===== src/rtl/rs232_reg_responder.sv =====
// -----------------------------------------------------------------------------
// rs232_reg_responder
//
// Responder for the 3-byte serial command protocol (flow, address, data).
// Receives bytes from a UART, turns each complete frame into a single access
// on the internal register bus, and for read frames returns the register
// value as one byte through the UART transmitter.
//
//   flow = 0x00 : write frame -> one REG_WE pulse with REG_ADDR / REG_WDATA
//   flow = 0x01 : read frame  -> one REG_RE pulse, REG_RDATA captured and sent
//
// Parameters
//   TIMEOUT_CYCLES  max clocks between two bytes of one frame (>= 2)
//   RD_LATENCY      clocks from REG_RE to valid REG_RDATA (1..4)
//
// Ports
//   CLK_50MHZ  in   clock, everything on the rising edge
//   RST        in   synchronous active-low reset
//   RX_DONE    in   one-cycle strobe, RX_DATA holds a received byte
//   RX_DATA    in   received byte
//   TX_BUSY    in   UART transmitter busy
//   TX_TRG     out  one-cycle strobe, UART sends TX_DATA
//   TX_DATA    out  byte to transmit (held until next read response)
//   REG_ADDR   out  register address (held until next frame executes)
//   REG_WDATA  out  register write data (held like REG_ADDR)
//   REG_WE     out  one-cycle write strobe
//   REG_RE     out  one-cycle read strobe
//   REG_RDATA  in   register read data
//   FRAME_ERR  out  one-cycle strobe: bad flow byte, timeout or dropped byte
// -----------------------------------------------------------------------------
module rs232_reg_responder #(
    parameter int TIMEOUT_CYCLES = 2_000_000,
    parameter int RD_LATENCY     = 1
) (
    input  logic       CLK_50MHZ,
    input  logic       RST,
    input  logic       RX_DONE,
    input  logic [7:0] RX_DATA,
    input  logic       TX_BUSY,
    output logic       TX_TRG,
    output logic [7:0] TX_DATA,
    output logic [7:0] REG_ADDR,
    output logic [7:0] REG_WDATA,
    output logic       REG_WE,
    output logic       REG_RE,
    input  logic [7:0] REG_RDATA,
    output logic       FRAME_ERR
);

    localparam int TO_W = $clog2(TIMEOUT_CYCLES);
    // The error strobe is registered, so the decision is taken one clock
    // early: the counter reads TIMEOUT_CYCLES-2 in the last waiting clock.
    localparam logic [TO_W-1:0] TO_LAST = TO_W'(TIMEOUT_CYCLES - 2);
    localparam logic [1:0]      RD_LAST = 2'(RD_LATENCY - 1);

    typedef enum logic [2:0] {
        ST_IDLE      = 3'd0,
        ST_WAIT_ADDR = 3'd1,
        ST_WAIT_DATA = 3'd2,
        ST_EXEC      = 3'd3,
        ST_RD_WAIT   = 3'd4,
        ST_TX_REQ    = 3'd5
    } state_t;

    state_t          state_q,     state_d;
    logic            is_read_q,   is_read_d;
    logic [7:0]      addr_buf_q,  addr_buf_d;
    logic [7:0]      reg_addr_q,  reg_addr_d;
    logic [7:0]      reg_wdata_q, reg_wdata_d;
    logic            reg_we_q,    reg_we_d;
    logic            reg_re_q,    reg_re_d;
    logic [7:0]      tx_data_q,   tx_data_d;
    logic            tx_trg_q,    tx_trg_d;
    logic            frame_err_q, frame_err_d;
    logic [TO_W-1:0] to_cnt_q,    to_cnt_d;
    logic [1:0]      rd_cnt_q,    rd_cnt_d;

    always_ff @(posedge CLK_50MHZ) begin
        if (!RST) begin
            state_q     <= ST_IDLE;
            is_read_q   <= 1'b0;
            addr_buf_q  <= 8'd0;
            reg_addr_q  <= 8'd0;
            reg_wdata_q <= 8'd0;
            reg_we_q    <= 1'b0;
            reg_re_q    <= 1'b0;
            tx_data_q   <= 8'd0;
            tx_trg_q    <= 1'b0;
            frame_err_q <= 1'b0;
            to_cnt_q    <= '0;
            rd_cnt_q    <= 2'd0;
        end else begin
            state_q     <= state_d;
            is_read_q   <= is_read_d;
            addr_buf_q  <= addr_buf_d;
            reg_addr_q  <= reg_addr_d;
            reg_wdata_q <= reg_wdata_d;
            reg_we_q    <= reg_we_d;
            reg_re_q    <= reg_re_d;
            tx_data_q   <= tx_data_d;
            tx_trg_q    <= tx_trg_d;
            frame_err_q <= frame_err_d;
            to_cnt_q    <= to_cnt_d;
            rd_cnt_q    <= rd_cnt_d;
        end
    end

    always_comb begin
        state_d     = state_q;
        is_read_d   = is_read_q;
        addr_buf_d  = addr_buf_q;
        reg_addr_d  = reg_addr_q;
        reg_wdata_d = reg_wdata_q;
        reg_we_d    = 1'b0;
        reg_re_d    = 1'b0;
        tx_data_d   = tx_data_q;
        tx_trg_d    = 1'b0;
        frame_err_d = 1'b0;
        to_cnt_d    = to_cnt_q;
        rd_cnt_d    = rd_cnt_q;

        case (state_q)
            ST_IDLE: begin
                to_cnt_d = '0;
                if (RX_DONE) begin
                    if (RX_DATA[7:1] == 7'd0) begin
                        is_read_d = RX_DATA[0];
                        state_d   = ST_WAIT_ADDR;
                    end else begin
                        frame_err_d = 1'b1;
                    end
                end
            end

            ST_WAIT_ADDR: begin
                if (RX_DONE) begin
                    addr_buf_d = RX_DATA;
                    to_cnt_d   = '0;
                    state_d    = ST_WAIT_DATA;
                end else if (to_cnt_q == TO_LAST) begin
                    frame_err_d = 1'b1;
                    to_cnt_d    = '0;
                    state_d     = ST_IDLE;
                end else begin
                    to_cnt_d = to_cnt_q + TO_W'(1);
                end
            end

            ST_WAIT_DATA: begin
                if (RX_DONE) begin
                    // Bus outputs and the strobe are registered on the edge
                    // that enters EXEC, so they are visible during EXEC,
                    // one clock after the third byte.
                    reg_addr_d = addr_buf_q;
                    to_cnt_d   = '0;
                    if (is_read_q) begin
                        reg_re_d = 1'b1;
                    end else begin
                        reg_wdata_d = RX_DATA;
                        reg_we_d    = 1'b1;
                    end
                    state_d = ST_EXEC;
                end else if (to_cnt_q == TO_LAST) begin
                    frame_err_d = 1'b1;
                    to_cnt_d    = '0;
                    state_d     = ST_IDLE;
                end else begin
                    to_cnt_d = to_cnt_q + TO_W'(1);
                end
            end

            ST_EXEC: begin
                frame_err_d = RX_DONE;
                rd_cnt_d    = 2'd0;
                state_d     = is_read_q ? ST_RD_WAIT : ST_IDLE;
            end

            ST_RD_WAIT: begin
                frame_err_d = RX_DONE;
                if (rd_cnt_q == RD_LAST) begin
                    tx_data_d = REG_RDATA;
                    // Fire straight away when the transmitter is free so the
                    // response leaves RD_LATENCY+2 clocks after the last byte.
                    if (!TX_BUSY) begin
                        tx_trg_d = 1'b1;
                        state_d  = ST_IDLE;
                    end else begin
                        state_d = ST_TX_REQ;
                    end
                end else begin
                    rd_cnt_d = rd_cnt_q + 2'd1;
                end
            end

            ST_TX_REQ: begin
                frame_err_d = RX_DONE;
                if (!TX_BUSY) begin
                    tx_trg_d = 1'b1;
                    state_d  = ST_IDLE;
                end
            end

            default: begin
                state_d = ST_IDLE;
            end
        endcase
    end

    assign TX_TRG    = tx_trg_q;
    assign TX_DATA   = tx_data_q;
    assign REG_ADDR  = reg_addr_q;
    assign REG_WDATA = reg_wdata_q;
    assign REG_WE    = reg_we_q;
    assign REG_RE    = reg_re_q;
    assign FRAME_ERR = frame_err_q;

endmodule

===== config.mk =====
export PLATFORM = asap7
export DESIGN_NAME = rs232_reg_responder
export DESIGN_NICKNAME = d
export VERILOG_FILES = /design/src/rtl/rs232_reg_responder.sv
export SDC_FILE = /design/constraint.sdc
export NUM_CORES = 1
export LEC_CHECK = 0
export BUFFER_PORTS_ARGS = -buffer_cell BUFx4_ASAP7_75t_R
export CAP_MARGIN = 25
export CORE_UTILIZATION = 62
export CORNER = BC
export DETAILED_ROUTE_END_ITERATION = 8
export HOLD_SLACK_MARGIN = 15.0
export PLACE_DENSITY = 0.87
export SETUP_SLACK_MARGIN = 10.0
export SYNTH_ARGS = -nofsm -noshare
export SYNTH_HDL_FRONTEND = slang
export SYNTH_SLANG_ARGS = --single-unit

===== constraint.sdc =====
# times in ps, capacitances in fF
create_clock -name CLK_50MHZ -period 560 [get_ports CLK_50MHZ]
set_input_delay 28 -clock CLK_50MHZ [delete_from_list [all_inputs] [get_ports CLK_50MHZ]]
set_output_delay 28 -clock CLK_50MHZ [all_outputs]
set_load 3 [all_outputs]

### Word level (Yosys, flattened, before mapping)

Index checks and enable logic that the tools add are counted.

* add/subtract/negate cells: 2
* $mul: 0
* div/mod/pow operators: 0
* $lt $le $gt $ge: 0
* equal/unequal tests: 11
* shift operators: 0
* multiplexer cells: 25
* bitwise logic cells: 1
* reduce and logical (&&, ||, !) cells: 15

Operators by type and width (count)
* 21-bit 2-to-1 mux: 2
* 21-bit case mux with 2 select lines: 1
* 3-bit 2-to-1 mux: 9
* 21-bit by 1-bit adder with 21-bit output (second input constant): 1
* 21-bit == test (second input constant): 1
* 3-bit case mux with 6 select lines: 1
* 2-bit != test (second input constant): 5
* 3-bit AND reduction: 3
* 1-bit 2-to-1 mux: 8
* 2-bit AND reduction: 4
* 7-bit zero test: 1
* 3-bit by 2-bit == test with 1-bit output (second input constant): 2
* 3-bit == test (second input constant): 2
* 2-bit case mux with 2 select lines: 1
* 4-bit AND reduction: 1
* 2-bit nonzero test: 2
* 3-bit by 1-bit == test with 1-bit output (second input constant): 1
* 3-bit zero test: 1
* 1-bit case mux with 3 select lines: 1
* 3-bit OR reduction: 1
* 2-bit by 1-bit adder with 2-bit output (second input constant): 1
* 2-bit zero test: 1
* 2-bit 2-to-1 mux: 1
* 1-bit case mux with 2 select lines: 1
* other kinds (2): 2

* flip-flop bits (word level): 63
* bits in latches: 0
* bits in writable memories: 0
* ROM bits: 0
* bits of input ports: 20
* output and inout bits: 28
* word-level logic and storage cells: 66
* memories: 0

### Depth between registers and ports, before layout

Gate-level depths: netlist (run 1).

* word-level depth: 4
* gate-level depth with buffers: 8
* gate-level depth less buffers: 5

### Least setup slack after synthesis (run 1)

Ideal clock, no wire load.

* path kind: register -> register
* start point: register to_cnt_q[7]
* end point: register to_cnt_q[18]
* setup time: 14.9 ps
* arrival: 192.7 ps
* required time: 545.1 ps
* slack: 352.3 ps
* cell stages (with the launch flop): 6
* buffers on the path: 0
* period minus slack after synthesis: 207.7 ps
* cell sequence: DFFHQNx1 > OR4x1 > OR5x1 > OR5x1 > XOR2x2 > AND2x4

* longest elaborated chain between the ends: 4
* elaborated cells on any way between the ends: 5
* those cells by class: add/sub: 1; eq/ne: 1; mux: 3

Ends and longest elaborated chain
* start, declared: RTL line 75 `logic [TO_W-1:0] to_cnt_q, to_cnt_d;`
* start signal, assigned: RTL line 103 `to_cnt_q <= to_cnt_d;`
* 21-bit by 1-bit adder with 21-bit output or 21-bit == test (tied branches)
* 21-bit 2-to-1 mux *: RTL line 140, 163
* 21-bit 2-to-1 mux *: RTL line 136 `if (RX_DONE) begin`
* 21-bit case mux with 2 select lines *: RTL line 122 `case (state_q)`

Mark *: on every way between the ends. The rest lies on a longest branch, timed or not.
A chain may end at the register's enable or synchronous reset.

### Final worst setup path (run 1)

* start point: register state_q[1]
* end point: register reg_wdata_q[6] (netlist: REG_WDATA[6])

* longest elaborated chain between the ends: 2

Ends and longest elaborated chain
* start, declared: RTL line 65 `state_t state_q, state_d;`
* start signal, assigned: RTL line 93 `state_q <= state_d;`
* 3-bit by 2-bit == test with 1-bit output: RTL line 122
* 3-bit AND reduction (no source line)
* end signal, assigned: RTL line 97 `reg_wdata_q <= reg_wdata_d;`
* end, declared: RTL line 69 `logic [7:0] reg_wdata_q, reg_wdata_d;`

Every way passes these cells.

==> results of run 1 <==
[final cells by class]
| cell class | instances | area share, % |
|---|---|---|
| inverter | 40 | 3.51 |
| clock buffer | 14 | 3.51 |
| sequential | 63 | 36.8 |
| timing repair buffer | 65 | 12.2 |
| clock inverter | 2 | 0.380 |
| tap | 60 | 3.51 |
| multi-input combinational | 192 | 40.0 |
[logic make-up after synthesis]
kind of cell    after synthesis  synth area share (%)
simple gates                117                  25.9
compound gates               65                  17.8
xor+xnor                     10                  3.97
buf+inv                      61                  8.46
flops                        63                  43.9
[state kept, by name, summed over array words and instances, names as in the netlist]
| register | cells |
|---|---|
| TX_DATA | 8 |
| addr_buf_q | 8 |
| REG_WDATA | 8 |
| is_read_q | 1 |
| REG_ADDR | 8 |
| state_q | 3 |
| REG_RE | 1 |
| to_cnt_q | 21 |
| REG_WE | 1 |
| rd_cnt_q | 2 |
| FRAME_ERR | 1 |
| TX_TRG | 1 |
[routing by layer]
metal / global-route usage [%] / share of wire, % / up-vias
M1: - / - / 1199
M2: 17.9 / 36 / 1536
M3: 18.6 / 51 / 144
M4: 2.60 / 7.9 / 37
M5: 3.71 / 4.7 / 0
M6: 0 / 0 / 0
M7: 0 / 0 / -
[per-stage QoR]
step / hold WS (ps) / cell area (um^2) / total power [uW] / utilization [%] / worst slack, ps
2_1_floorplan: 34.2 / 41.9 / 282 / - / 352
3_3_place_gp: 47.7 / 46.6 / 295 / 70.6 / 307
3_5_place_dp: 47.8 / 46.6 / 297 / 70.6 / 300
4_1_cts: 15.6 / 49.9 / 436 / 75.5 / 305
5_1_grt: 15.2 / 49.9 / 446 / 75.5 / 291
6_report: 16.3 / 49.9 / 435 / 75.5 / 300
[cell usage after synthesis, drive strengths merged]
master / instances
XOR2: 6
OR4: 19
NOR2: 6
OAI21: 9
OR3: 15
OR2: 4
AND5: 2
OA21: 3
AO33: 1
AND2: 11
AO22: 1
DFFHQN: 63
BUF: 21
XNOR2: 4
NAND2: 36
OR5: 4
AOI21: 2
OA211: 36
AO31: 1
AND4: 4
AO21: 11
INV: 40
AND3: 16
AOI221: 1
[worst min path at each step]
stage / start / slack, ps / end / depth (start not counted)
2_1_floorplan: TX_BUSY / 34 / TX_TRG$_SDFF_PN0_ / 2
3_3_place_gp: to_cnt_q[3]$_SDFFE_PN0P_ / 48 / to_cnt_q[3]$_SDFFE_PN0P_ / 2
3_5_place_dp: to_cnt_q[3]$_SDFFE_PN0P_ / 48 / to_cnt_q[3]$_SDFFE_PN0P_ / 2
4_1_cts: TX_BUSY / 16 / TX_TRG$_SDFF_PN0_ / 4
5_1_grt: TX_BUSY / 15 / TX_TRG$_SDFF_PN0_ / 4
6_report: RST / 16 / rd_cnt_q[1]$_SDFFE_PN0P_ / 2
[where the power goes]
part | total, uW | switching [uW] | internal [uW]
logic | 88.4 | 40.9 | 47.5
registers | 205 | 14.9 | 190
clock network | 142 | 64.1 | 78.1
total | 435 | 120 | 316
==> results.txt, run 1 <==
----------------------------------------------------
[Worst setup path]
  Arrival @ worst endpoint ... 304 ps
  Delay contributed by the slowest stage of the critical path ... 89 ps
  Slowest-stage cell, CP ... AND4x1_ASAP7_75t_R
  Kind of cell adding the most delay to the critical path ... simple AND/OR/NAND/NOR gates
  Largest driver fanout on the critical path ... 28
  Depth of the critical timing path with buffers and inverters included ... 4
  Worst Setup Path Type ... flip-flop to flip-flop
  Worst reg-to-reg setup slack ... 300 ps
  Critical path launch point type ... flip-flop
  Worst Path Buf+Inv ... 1
  Worst reg-to-reg path cell count ... 4
  Critical register-to-register path startpoint ... state_q[1]$_SDFFE_PN0P_
  Endpoint class of the critical path ... flip-flop
  Worst path cell trace ... INVx1 -> AND4x1 -> NAND2x1 -> OA211x2
  Start point of the critical path ... state_q[1]$_SDFFE_PN0P_
  Reg-to-reg critical path endpoint ... REG_WDATA[6]$_SDFFE_PN0P_
  Capture point of the worst path ... REG_WDATA[6]$_SDFFE_PN0P_
  Critical path required time ... 603 ps

[Logic synthesis]
  Ys Warns ... 1
  Count of unique library cells instantiated by Yosys ... 30
  Share of the synthesized area in the top cell type ... 43.9%
  Number of synthesized register bits ... 63
  Cell type contributing the most total cell area after synthesis ... DFFHQNx1_ASAP7_75t_R
  Mean post-synth cell area ... 0.133 um^2
  Net count after synthesis ... roughly 340
  Total standard cell area after synthesis ... ~42 um^2
  Number of standard cells after synthesis ... 316
  Sequential-to-total area share from yosys stat ... 43.9%
  Leading post-synthesis cells by cell area ... DFFHQNx1_ASAP7_75t_R 44%, OA211x2_ASAP7_75t_R 10%, NAND2x1_ASAP7_75t_R 7.5%

[Clock tree]
  Total clock buffers created by CTS ... 9
  Clock latency of the later-clocked register in the worst-skew pair ... 45 ps
  Number of setup buffers added after CTS ... 0
  Deepest level of the CTS H-tree ... 3
  CTS resizes ... 0
  Buffers from clock root to sink, at most ... 2
  Clock sink count ... 63
  Clock Tree Root ... BUFx2_ASAP7_75t_R
  Clock-pin slew of the registers on the worst-case setup and hold paths ... 25 ps
  CTS tree ... done
  Post-CTS Hold Fix Bufs ... 18

[Floorplan]
  Placeable core area ... about 66 um^2
  Die area ... 104 um^2
  X dimension of the die ... 10.2 um
  I/O pin total ... 48
  Cell row count ... 30
  Die height ... between 10 and 15 um
  Effective utilization at floorplan ... 63.4%

[Routing]
  DRC violation count after routing ... 0
  M3 wire len ... 364 um
  Via count ... 2,916
  Drt via density ... around 6.7
  Detail Route M4 WL ... approximately 57 um
  Wire length after detailed routing ... 718 um
  Number of detailed-routing iterations run before antenna repair ... 4
  Detailed Route Iter0 Violations ... 70
  M2 wire length ... roughly 260 um
  Number of routed nets with antenna violations ... 0
  Post-detailed-route wirelength per cell ... 1.65 um

[Cells and area]
  Most frequent cells in the layout ... 63 x DFFHQNx1_ASAP7_75t_R, 47 x BUFx4_ASAP7_75t_R, 40 x INVx1_ASAP7_75t_R
  Leading cell type in the layout, fill and taps excluded ... DFFHQNx1_ASAP7_75t_R
  Synth-to-layout area growth ... 19.1%
  Fill count ... 314
  Share of layout cells above drive strength 1 ... 38.6%
  Storage cell area ... around 18 um^2
  Area used by multi-input combinational logic ... between 15 and 20 um^2
  Nets ... 391
  Diode insertion count for antenna repair ... 0
  Non-filler cells, final ... 436

[Timing]
  Total Negative Setup Slacks ... 0 ps
  Slew of the pin with the lowest slew margin ... 156 ps
  Final hold vios ... 0
  Minimum period implied by the final worst setup slack ... 260 ps
  Setup Viol. Count Final ... 0
  Max-slew violation count ... 0
  Slew HR ... 51.3%
  Setup repair after global routing missed its margin ... false
  Clk_skew ... 3.98 ps
  FMAX ... 3840 MHz
  Fraction of the cycle the final worst path needs ... about 46%

[Place]
  Number of port buffers ... 47
  Weighted congestion at the end of routability-driven global placement ... between 0.5 and 0.6
  # placed instances ... 402
  Final HPWL DP ... 492 um

[GRT]
  Wire length of the first global-routing pass ... ~1200 um
  Pin count of the biggest net entering global routing ... 41
  Gr ovfl total ... 0
  Global router's overall resource usage ... 8.80%
  Vias in the first global route ... 2,704

[Min path]
  Path type of the worst min-delay path ... input pin to flip-flop

[Job]
  Max Cap Viol ... 0

[Power]
  Max rail drop VDD ... ~2.2 mV
  Static leakage power ... 0.0323 uW
  PD cells ... 8730 nW/um^2

[Status]
  Run status ... completed

----------------------------------------------------
No activity file was read; power rests on OpenSTA's default activity.
==> run 2: changes to the inputs <==
Settings changed: ABC_AREA set to 1, CORE_UTILIZATION 62 to 52, PLACE_DENSITY 0.87 to 0.77.
Clock period 560 ps to 230 ps, I/O delays scaled along.
==> results.txt, run 2 <==
----------------------------------------------------
[GRT]
  Vias in the first global route ... 3,120 (was 2,704)
  Wire length of the first global-routing pass ... 1370 um (was 1160 um)
  Gr ovfl total ... 0 (unchanged)
  Global router's overall resource usage ... 7.88% (was 8.80%)
  Pin count of the biggest net entering global routing ... 29 (was 41)

[Cells and area]
  Diode insertion count for antenna repair ... 0 (unchanged)
  Max FFs per register ... 21 (unchanged)
  Non-filler cells, final ... 545 (was 436)
  Storage cell area ... 18.4 um^2 (unchanged)
  Most frequent cells in the layout ... 64 x BUFx2_ASAP7_75t_R, 63 x DFFHQNx1_ASAP7_75t_R, 63 x INVx1_ASAP7_75t_R (was 63 x DFFHQNx1_ASAP7_75t_R, 47 x BUFx4_ASAP7_75t_R, 40 x INVx1_ASAP7_75t_R)
  Area used by multi-input combinational logic ... 23.6 um^2 (was 20.0 um^2)
  Top reg by flops ... to_cnt_q (unchanged)
  Fill count ... 433 (was 314)
  Share of layout cells above drive strength 1 ... 38.2% (was 38.6%)
  Final cell area excluding filler cells ... 58.0 um^2 (was 49.9 um^2)
  Synth-to-layout area growth ... 25.9% (was 19.1%)
  Leading cell type in the layout, fill and taps excluded ... BUFx2_ASAP7_75t_R (was DFFHQNx1_ASAP7_75t_R)
  Nets ... 492 (was 391)

[Worst setup path]
  Critical path required time ... 267 ps (was 603 ps)
  Worst reg-to-reg setup slack ... 30 ps (was 300 ps)
  Largest driver fanout on the critical path ... 9 (was 28)
  Depth of the critical timing path with buffers and inverters included ... 5 (was 4)
  Reg-to-reg critical path endpoint ... to_cnt_q[14]$_SDFFE_PN0P_ (was REG_WDATA[6]$_SDFFE_PN0P_)
  Worst reg-to-reg path cell count ... 5 (was 4)
  Arrival @ worst endpoint ... 238 ps (was 304 ps)
  Worst path cell trace ... OAI21x1 -> NOR3x1 -> NAND2x1 -> XNOR2x2 -> NOR2x1 (was INVx1 -> AND4x1 -> NAND2x1 -> OA211x2)
  Critical register-to-register path startpoint ... state_q[1]$_SDFFE_PN0P_ (unchanged)
  Endpoint class of the critical path ... flip-flop (unchanged)
  Delay contributed by the slowest stage of the critical path ... 53 ps (was 89 ps)
  Slowest-stage cell, CP ... DFFHQNx1_ASAP7_75t_R (was AND4x1_ASAP7_75t_R)
  Worst Setup Path Type ... flip-flop to flip-flop (unchanged)
  Worst Path Buf+Inv ... 0 (was 1)
  Start point of the critical path ... state_q[1]$_SDFFE_PN0P_ (unchanged)
  Critical path launch point type ... flip-flop (unchanged)
  Kind of cell adding the most delay to the critical path ... simple AND/OR/NAND/NOR gates (unchanged)

[Min path]
  Hold path depth ... 5 (was 2)
  Path type of the worst min-delay path ... input pin to flip-flop (unchanged)
  Origin of the worst min-delay path ... TX_BUSY (was RST)
  Hold path endpoint ... state_q[2]$_SDFFE_PN0P_ (was rd_cnt_q[1]$_SDFFE_PN0P_)

[Logic synthesis]
  Commonest register cell after synthesis ... DFFHQNx1_ASAP7_75t_R (unchanged)
  Total standard cell area after synthesis ... 46.1 um^2 (was 41.9 um^2)
  Count of unique library cells instantiated by Yosys ... 27 (was 30)
  Leading post-synthesis cells by cell area ... DFFHQNx1_ASAP7_75t_R 40%, NAND2x1_ASAP7_75t_R 9.9%, NOR2x1_ASAP7_75t_R 9.9% (was DFFHQNx1_ASAP7_75t_R 44%, OA211x2_ASAP7_75t_R 10%, NAND2x1_ASAP7_75t_R 7.5%)
  Mean post-synth cell area ... 0.126 um^2 (was 0.133 um^2)
  Cell type contributing the most total cell area after synthesis ... DFFHQNx1_ASAP7_75t_R (unchanged)
  Number of synthesized register bits ... 63 (unchanged)
  Share of the synthesized area in the top cell type ... 39.9% (was 43.9%)
  Ys Warns ... 1 (unchanged)
  Most used standard cells in the synthesized netlist ... 63 x DFFHQNx1_ASAP7_75t_R, 63 x INVx1_ASAP7_75t_R, 52 x NAND2x1_ASAP7_75t_R, 52 x NOR2x1_ASAP7_75t_R, 25 x OA211x2_ASAP7_75t_R (was 63 x DFFHQNx1_ASAP7_75t_R, 40 x INVx1_ASAP7_75t_R, 36 x NAND2x1_ASAP7_75t_R, 36 x OA211x2_ASAP7_75t_R, 19 x OR4x1_ASAP7_75t_R)
  Number of standard cells after synthesis ... 366 (was 316)
  Async set-or-reset flop fraction in the synthesized netlist ... 0% (unchanged)
  Sequential-to-total area share from yosys stat ... 39.9% (was 43.9%)
  Net count after synthesis ... 386 (was 336)

[Floorplan]
  I/O pin total ... 48 (unchanged)
  Effective utilization at floorplan ... 53.7% (was 63.4%)
  Placeable core area ... 85.8 um^2 (was 66.0 um^2)
  X dimension of the die ... 11.4 um (was 10.2 um)
  Cell row count ... 34 (was 30)
  Die area ... 130 um^2 (was 104 um^2)
  Die height ... 11.4 um (was 10.2 um)

[Clock tree]
  Total clock buffers created by CTS ... 9 (unchanged)
  CTS tree ... done (unchanged)
  Clock Tree Root ... BUFx2_ASAP7_75t_R (unchanged)
  Clock-pin slew of the registers on the worst-case setup and hold paths ... 25 ps (about the same)
  Number of setup buffers added after CTS ... 0 (unchanged)
  Clock latency of the later-clocked register in the worst-skew pair ... 47 ps (was 45 ps)
  Clock sink count ... 63 (unchanged)
  Deepest level of the CTS H-tree ... 3 (unchanged)
  Buffers from clock root to sink, at most ... 2 (unchanged)

[Routing]
  Post-detailed-route wirelength per cell ... 1.50 um (was 1.65 um)
  Wire length after detailed routing ... 816 um (was 718 um)
  Top layer used by detailed routing ... M5 (unchanged)
  Detail Route M4 WL ... 51 um (was 57 um)
  Drt via density ... 5.84 (was 6.69)
  Number of detailed-routing iterations run before antenna repair ... 4 (unchanged)
  M2 wire length ... 325 um (was 262 um)
  Detailed Route Iter0 Violations ... 55 (was 70)
  DRC violation count after routing ... 0 (unchanged)
  Number of routed nets with antenna violations ... 0 (unchanged)
  M3 wire len ... 417 um (was 364 um)
  Via count ... 3,181 (was 2,916)

[Place]
  Number of port buffers ... 47 (unchanged)
  Placed inst area ... 52.1 um^2 (was 46.6 um^2)
  Setup slack after placement ... 30.2 ps (was 300 ps)
  Final HPWL DP ... 568 um (was 492 um)
  Weighted congestion at the end of routability-driven global placement ... 0.533 (was 0.526)
  # placed instances ... 474 (was 402)

[Timing]
  Max-slew violation count ... 0 (unchanged)
  Fraction of the cycle the final worst path needs ... 87.1% (was 46.5%)
  Final worst setup slack ... 29.7 ps (was 300 ps)
  FMAX ... 4990 MHz (was 3840 MHz)
  Final hold vios ... 0 (unchanged)
  Setup repair after global routing missed its margin ... false (unchanged)
  Worst Hold Margin ... 17.1 ps (was 16.3 ps)
  Slew of the pin with the lowest slew margin ... 102 ps (was 156 ps)
  Setup Viol. Count Final ... 0 (unchanged)
  Minimum period implied by the final worst setup slack ... 200 ps (was 260 ps)
  Total Negative Setup Slacks ... 0 ps (unchanged)
  Slew HR ... 68.0% (was 51.3%)
  Clk_skew ... 4.16 ps (was 3.98 ps)

[Power]
  Max rail drop VDD ... 5.22 mV (was 2.23 mV)
  Static leakage power ... 0.0364 uW (was 0.0323 uW)
  PD cells ... 14,100 nW/um^2 (was 8730 nW/um^2)

[Job]
  Max Cap Viol ... 0 (unchanged)

[Status]
  Run status ... completed (unchanged)

----------------------------------------------------
## run 2: cell types whose count changed after synthesis, sizes merged, moves of 5 or more
cell   delta
AOI21     +9
NAND3     +9
NAND2    +18
BUF       -9
INV      +25
OR4      -16
OA211    -11
NOR3      +5
NOR2     +46
OR3      -15
AO21      +6
## run 2: routing by layer
metal  vias to the layer above  GRT usage, %
M1                        1364             -
M2                        1667          16.7
M3                         120          16.6
M4                          30          2.55
M5                           0          2.39
M6                           0             0
M7                           -             0
## run 2: repair_timing
item | 4_1_cts | 5_1_grt
endpoints found under the setup margin | 0 | 0
hold buffers | 51 | 4
resized for setup | 0 | 0
hold endpoints to repair | 32 | 5
## run 2: power by group
| group | switching (uW) | internal (uW) | total [uW] | leakage (uW) |
|---|---|---|---|---|
| Sequential | 0.344 | 410 | 411 | 0.0104 |
| Clock | 174 | 182 | 356 | 0.00160 |
| Combinational | 20.9 | 28.8 | 49.8 | 0.0244 |
## run 2: worst max path at each step
| stage | endpoint |
|---|---|
| finish | to_cnt_q[14]$_SDFFE_PN0P_ |
| global route | to_cnt_q[14]$_SDFFE_PN0P_ |
| CTS | to_cnt_q[14]$_SDFFE_PN0P_ |
| detailed placement | to_cnt_q[14]$_SDFFE_PN0P_ |
| global placement | to_cnt_q[14]$_SDFFE_PN0P_ |
| floorplan | state_q[0]$_SDFFE_PN0P_ |
## run 2: final cells by class
class	count	share of cell area, %
clock buffers	12	2.69
repair buffers	107	15.9
flip-flops and latches	63	31.7
inverters	65	4.95
well taps	68	3.42
clock inverters	4	0.653
multi-input cells	226	40.7
## run 2: per-stage QoR
stage	utilization, %	total power, uW
2_1_floorplan	-	444
5_1_grt	67.6	833
6_report	67.6	817
4_1_cts	67.3	816
3_5_place_dp	60.7	460
3_3_place_gp	60.7	460
## run 2: logic make-up (layout without fill, tap and decap cells)
group | after synthesis | count (layout) | share of synthesized area [%]
AOI/OAI and AO/OA | 68 | 68 | 16.2
xor gates and xnor gates | 13 | 13 | 4.53
buffers and inverters | 77 | 188 | 8.89
DFF | 63 | 63 | 39.9
and+or+nand+nor | 145 | 145 | 30.5
## run 2: worst min-delay path: stages
cell	delay, ps
BUFx2_ASAP7_75t_R	10
BUFx4_ASAP7_75t_R	18
AND3x1_ASAP7_75t_R	13
NOR2x1_ASAP7_75t_R	9
AOI211x1_ASAP7_75t_R	14
==> run 3: changes to the inputs <==
Settings changed: CORE_UTILIZATION 52 to 54, CTS_BUF_LIST set to BUFx8_ASAP7_75t_R, PLACE_DENSITY 0.77 to 0.8.
==> results.txt, run 3 (synthesis results as in run 2) <==
----------------------------------------------------
[Timing]
  Slew of the pin with the lowest slew margin ... 102 ps (about the same)
  Total Negative Setup Slacks ... 0 ps (unchanged)
  Minimum period implied by the final worst setup slack ... 200 ps (about the same)
  Final hold vios ... 0 (unchanged)
  Slew HR ... 68.2% (was 68.0%)
  Max-slew violation count ... 0 (unchanged)
  FMAX ... 5010 MHz (was 4990 MHz)
  Setup Viol. Count Final ... 0 (unchanged)
  Fraction of the cycle the final worst path needs ... 86.9% (was 87.1%)
  Setup repair after global routing missed its margin ... false (unchanged)
  Clk_skew ... 2.55 ps (was 4.16 ps)

[Floorplan]
  Effective utilization at floorplan ... 56.3% (was 53.7%)
  X dimension of the die ... 11.2 um (was 11.4 um)
  Cell row count ... 33 (was 34)
  Die area ... 126 um^2 (was 130 um^2)
  Placeable core area ... 81.8 um^2 (was 85.8 um^2)
  I/O pin total ... 48 (unchanged)
  Die height ... 11.2 um (was 11.4 um)

[Routing]
  Via count ... 3,128 (was 3,181)
  Number of detailed-routing iterations run before antenna repair ... 4 (unchanged)
  Detailed Route Iter0 Violations ... 65 (was 55)
  Number of routed nets with antenna violations ... 0 (unchanged)
  Post-detailed-route wirelength per cell ... 1.56 um (was 1.50 um)
  Top layer used by detailed routing ... M5 (unchanged)
  DRC violation count after routing ... 0 (unchanged)
  M2 wire length ... 302 um (was 325 um)
  Detail Route M4 WL ... 54 um (was 51 um)
  Wire length after detailed routing ... 804 um (was 816 um)
  Drt via density ... 6.09 (was 5.84)
  M3 wire len ... 418 um (was 417 um)

[Worst setup path]
  Critical path required time ... 260 ps (was 267 ps)
  Arrival @ worst endpoint ... 230 ps (was 238 ps)
  Largest driver fanout on the critical path ... 9 (unchanged)
  Worst Setup Path Type ... flip-flop to flip-flop (unchanged)
  Slowest-stage cell, CP ... DFFHQNx1_ASAP7_75t_R (unchanged)
  Worst path cell trace ... OAI21x1 -> NOR3x1 -> NAND2x1 -> XNOR2x2 -> NOR2x1 (unchanged)
  Critical path launch point type ... flip-flop (unchanged)
  Kind of cell adding the most delay to the critical path ... simple AND/OR/NAND/NOR gates (unchanged)
  Delay contributed by the slowest stage of the critical path ... 50 ps (was 53 ps)
  Endpoint class of the critical path ... flip-flop (unchanged)
  Worst Path Buf+Inv ... 0 (unchanged)

[Cells and area]
  Share of layout cells above drive strength 1 ... 33.9% (was 38.2%)
  Max FFs per register ... 21 (unchanged)
  Top reg by flops ... to_cnt_q (unchanged)
  Most frequent cells in the layout ... 64 x INVx1_ASAP7_75t_R, 63 x DFFHQNx1_ASAP7_75t_R, 52 x NAND2x1_ASAP7_75t_R, 52 x NOR2x1_ASAP7_75t_R, 47 x BUFx4_ASAP7_75t_R (was 64 x BUFx2_ASAP7_75t_R, 63 x DFFHQNx1_ASAP7_75t_R, 63 x INVx1_ASAP7_75t_R)
  Nets ... 464 (was 492)
  Area used by multi-input combinational logic ... 23.6 um^2 (unchanged)
  Synth-to-layout area growth ... 22.0% (was 25.9%)
  Leading cell type in the layout, fill and taps excluded ... INVx1_ASAP7_75t_R (was BUFx2_ASAP7_75t_R)
  Fill count ... 409 (was 433)
  Storage cell area ... 18.4 um^2 (unchanged)
  Diode insertion count for antenna repair ... 0 (unchanged)

[Clock tree]
  Clock latency of the later-clocked register in the worst-skew pair ... 40 ps (was 47 ps)
  Total clock buffers created by CTS ... 9 (unchanged)
  CTS tree ... done (unchanged)
  Clock sink count ... 63 (unchanged)
  Buffers from clock root to sink, at most ... 2 (unchanged)
  Clock Tree Root ... BUFx8_ASAP7_75t_R (was BUFx2_ASAP7_75t_R)
  Post-CTS Hold Fix Bufs ... 28 (was 51)
  CTS resizes ... 0 (unchanged)
  Deepest level of the CTS H-tree ... 3 (unchanged)
  Clock-pin slew of the registers on the worst-case setup and hold paths ... 11 ps (was 25 ps)
  Number of setup buffers added after CTS ... 0 (unchanged)

[Min path]
  Path type of the worst min-delay path ... input pin to flip-flop (unchanged)

[Power]
  Power after layout ... 835 uW (was 817 uW)
  Max rail drop VDD ... 4.84 mV (was 5.22 mV)
  PD cells ... 14,900 nW/um^2 (was 14,100 nW/um^2)
  Static leakage power ... 0.0352 uW (was 0.0364 uW)

[GRT]
  Vias in the first global route ... 3,106 (was 3,120)
  Wire length of the first global-routing pass ... 1360 um (was 1370 um)
  Pin count of the biggest net entering global routing ... 31 (was 29)
  Gr ovfl total ... 0 (unchanged)
  Global router's overall resource usage ... 8.41% (was 7.88%)

[Place]
  Number of port buffers ... 47 (unchanged)
  Final HPWL DP ... 590 um (was 568 um)
  Weighted congestion at the end of routability-driven global placement ... 0.563 (was 0.533)

[Status]
  Run status ... completed (unchanged)

[Job]
  Max Cap Viol ... 0 (unchanged)

----------------------------------------------------
-- run 3: cell count changes in the layout (fill, tap and decap cells not counted) --
cell                delta
INVx5_ASAP7_75t_R      -3
INVx2_ASAP7_75t_R      +1
BUFx24_ASAP7_75t_R     -1
BUFx2_ASAP7_75t_R     -36
INVx4_ASAP7_75t_R      +1
BUFx3_ASAP7_75t_R      -2
BUFx12_ASAP7_75t_R     -2
BUFx8_ASAP7_75t_R     +11
BUFx6f_ASAP7_75t_R     +1
INVx1_ASAP7_75t_R      +1
-- run 3: metrics by stage --
stage | worst slack [ps] | area (um^2) | instances | hold WS [ps] | util (%)
2_1_floorplan | 40.9 | 46.1 | 366 | 13.8 | -
3_3_place_gp | 34.4 | 52.0 | 471 | 35.7 | 63.5
3_5_place_dp | 30.2 | 52.0 | 471 | 35.9 | 63.5
4_1_cts | 32.6 | 56.2 | 514 | 18.0 | 68.7
5_1_grt | 23.4 | 56.2 | 514 | 17.5 | 68.7
6_report | 30.2 | 56.2 | 514 | 17.8 | 68.7
-- run 3: area by class of cell --
class | count | area share, %
clock buffer | 11 | 3.42
sequential | 63 | 32.7
timing repair buffer | 79 | 12.9
inverter | 65 | 5.11
clock inverter | 4 | 0.467
multi-input combinational | 226 | 42.0
tap | 66 | 3.42
-- run 3: metal layers --
metal / track usage [%] / vias to the layer above
M4: 3.03 / 34
M5: 3.05 / 0
M7: 0 / -
M3: 18.1 / 117
M2: 16.7 / 1670
M1: - / 1307
M6: 0 / 0
-- run 3: final timing paths --
check / from / to / slack (ps) / cells after the start
min: RX_DONE / state_q[1]$_SDFFE_PN0P_ / 18 / 5
min reg2reg: REG_ADDR[5]$_SDFFE_PN0P_ / REG_ADDR[5]$_SDFFE_PN0P_ / 36 / 1
max: state_q[1]$_SDFFE_PN0P_ / to_cnt_q[14]$_SDFFE_PN0P_ / 30 / 5
max reg2reg: state_q[1]$_SDFFE_PN0P_ / to_cnt_q[14]$_SDFFE_PN0P_ / 30 / 5
-- run 3: power by group --
part	switching [uW]	internal, uW	leakage (uW)
combinational	19.7	23.7	0.0230
clock	155	222	0.00184
sequential	0.339	415	0.0104
-- run 3: tightest hold or removal path, cell delays in order --
cell                 delay [ps]
BUFx2_ASAP7_75t_R            10
BUFx4_ASAP7_75t_R            19
BUFx2_ASAP7_75t_R            14
OAI21x1_ASAP7_75t_R           8
NOR2x1_ASAP7_75t_R            6
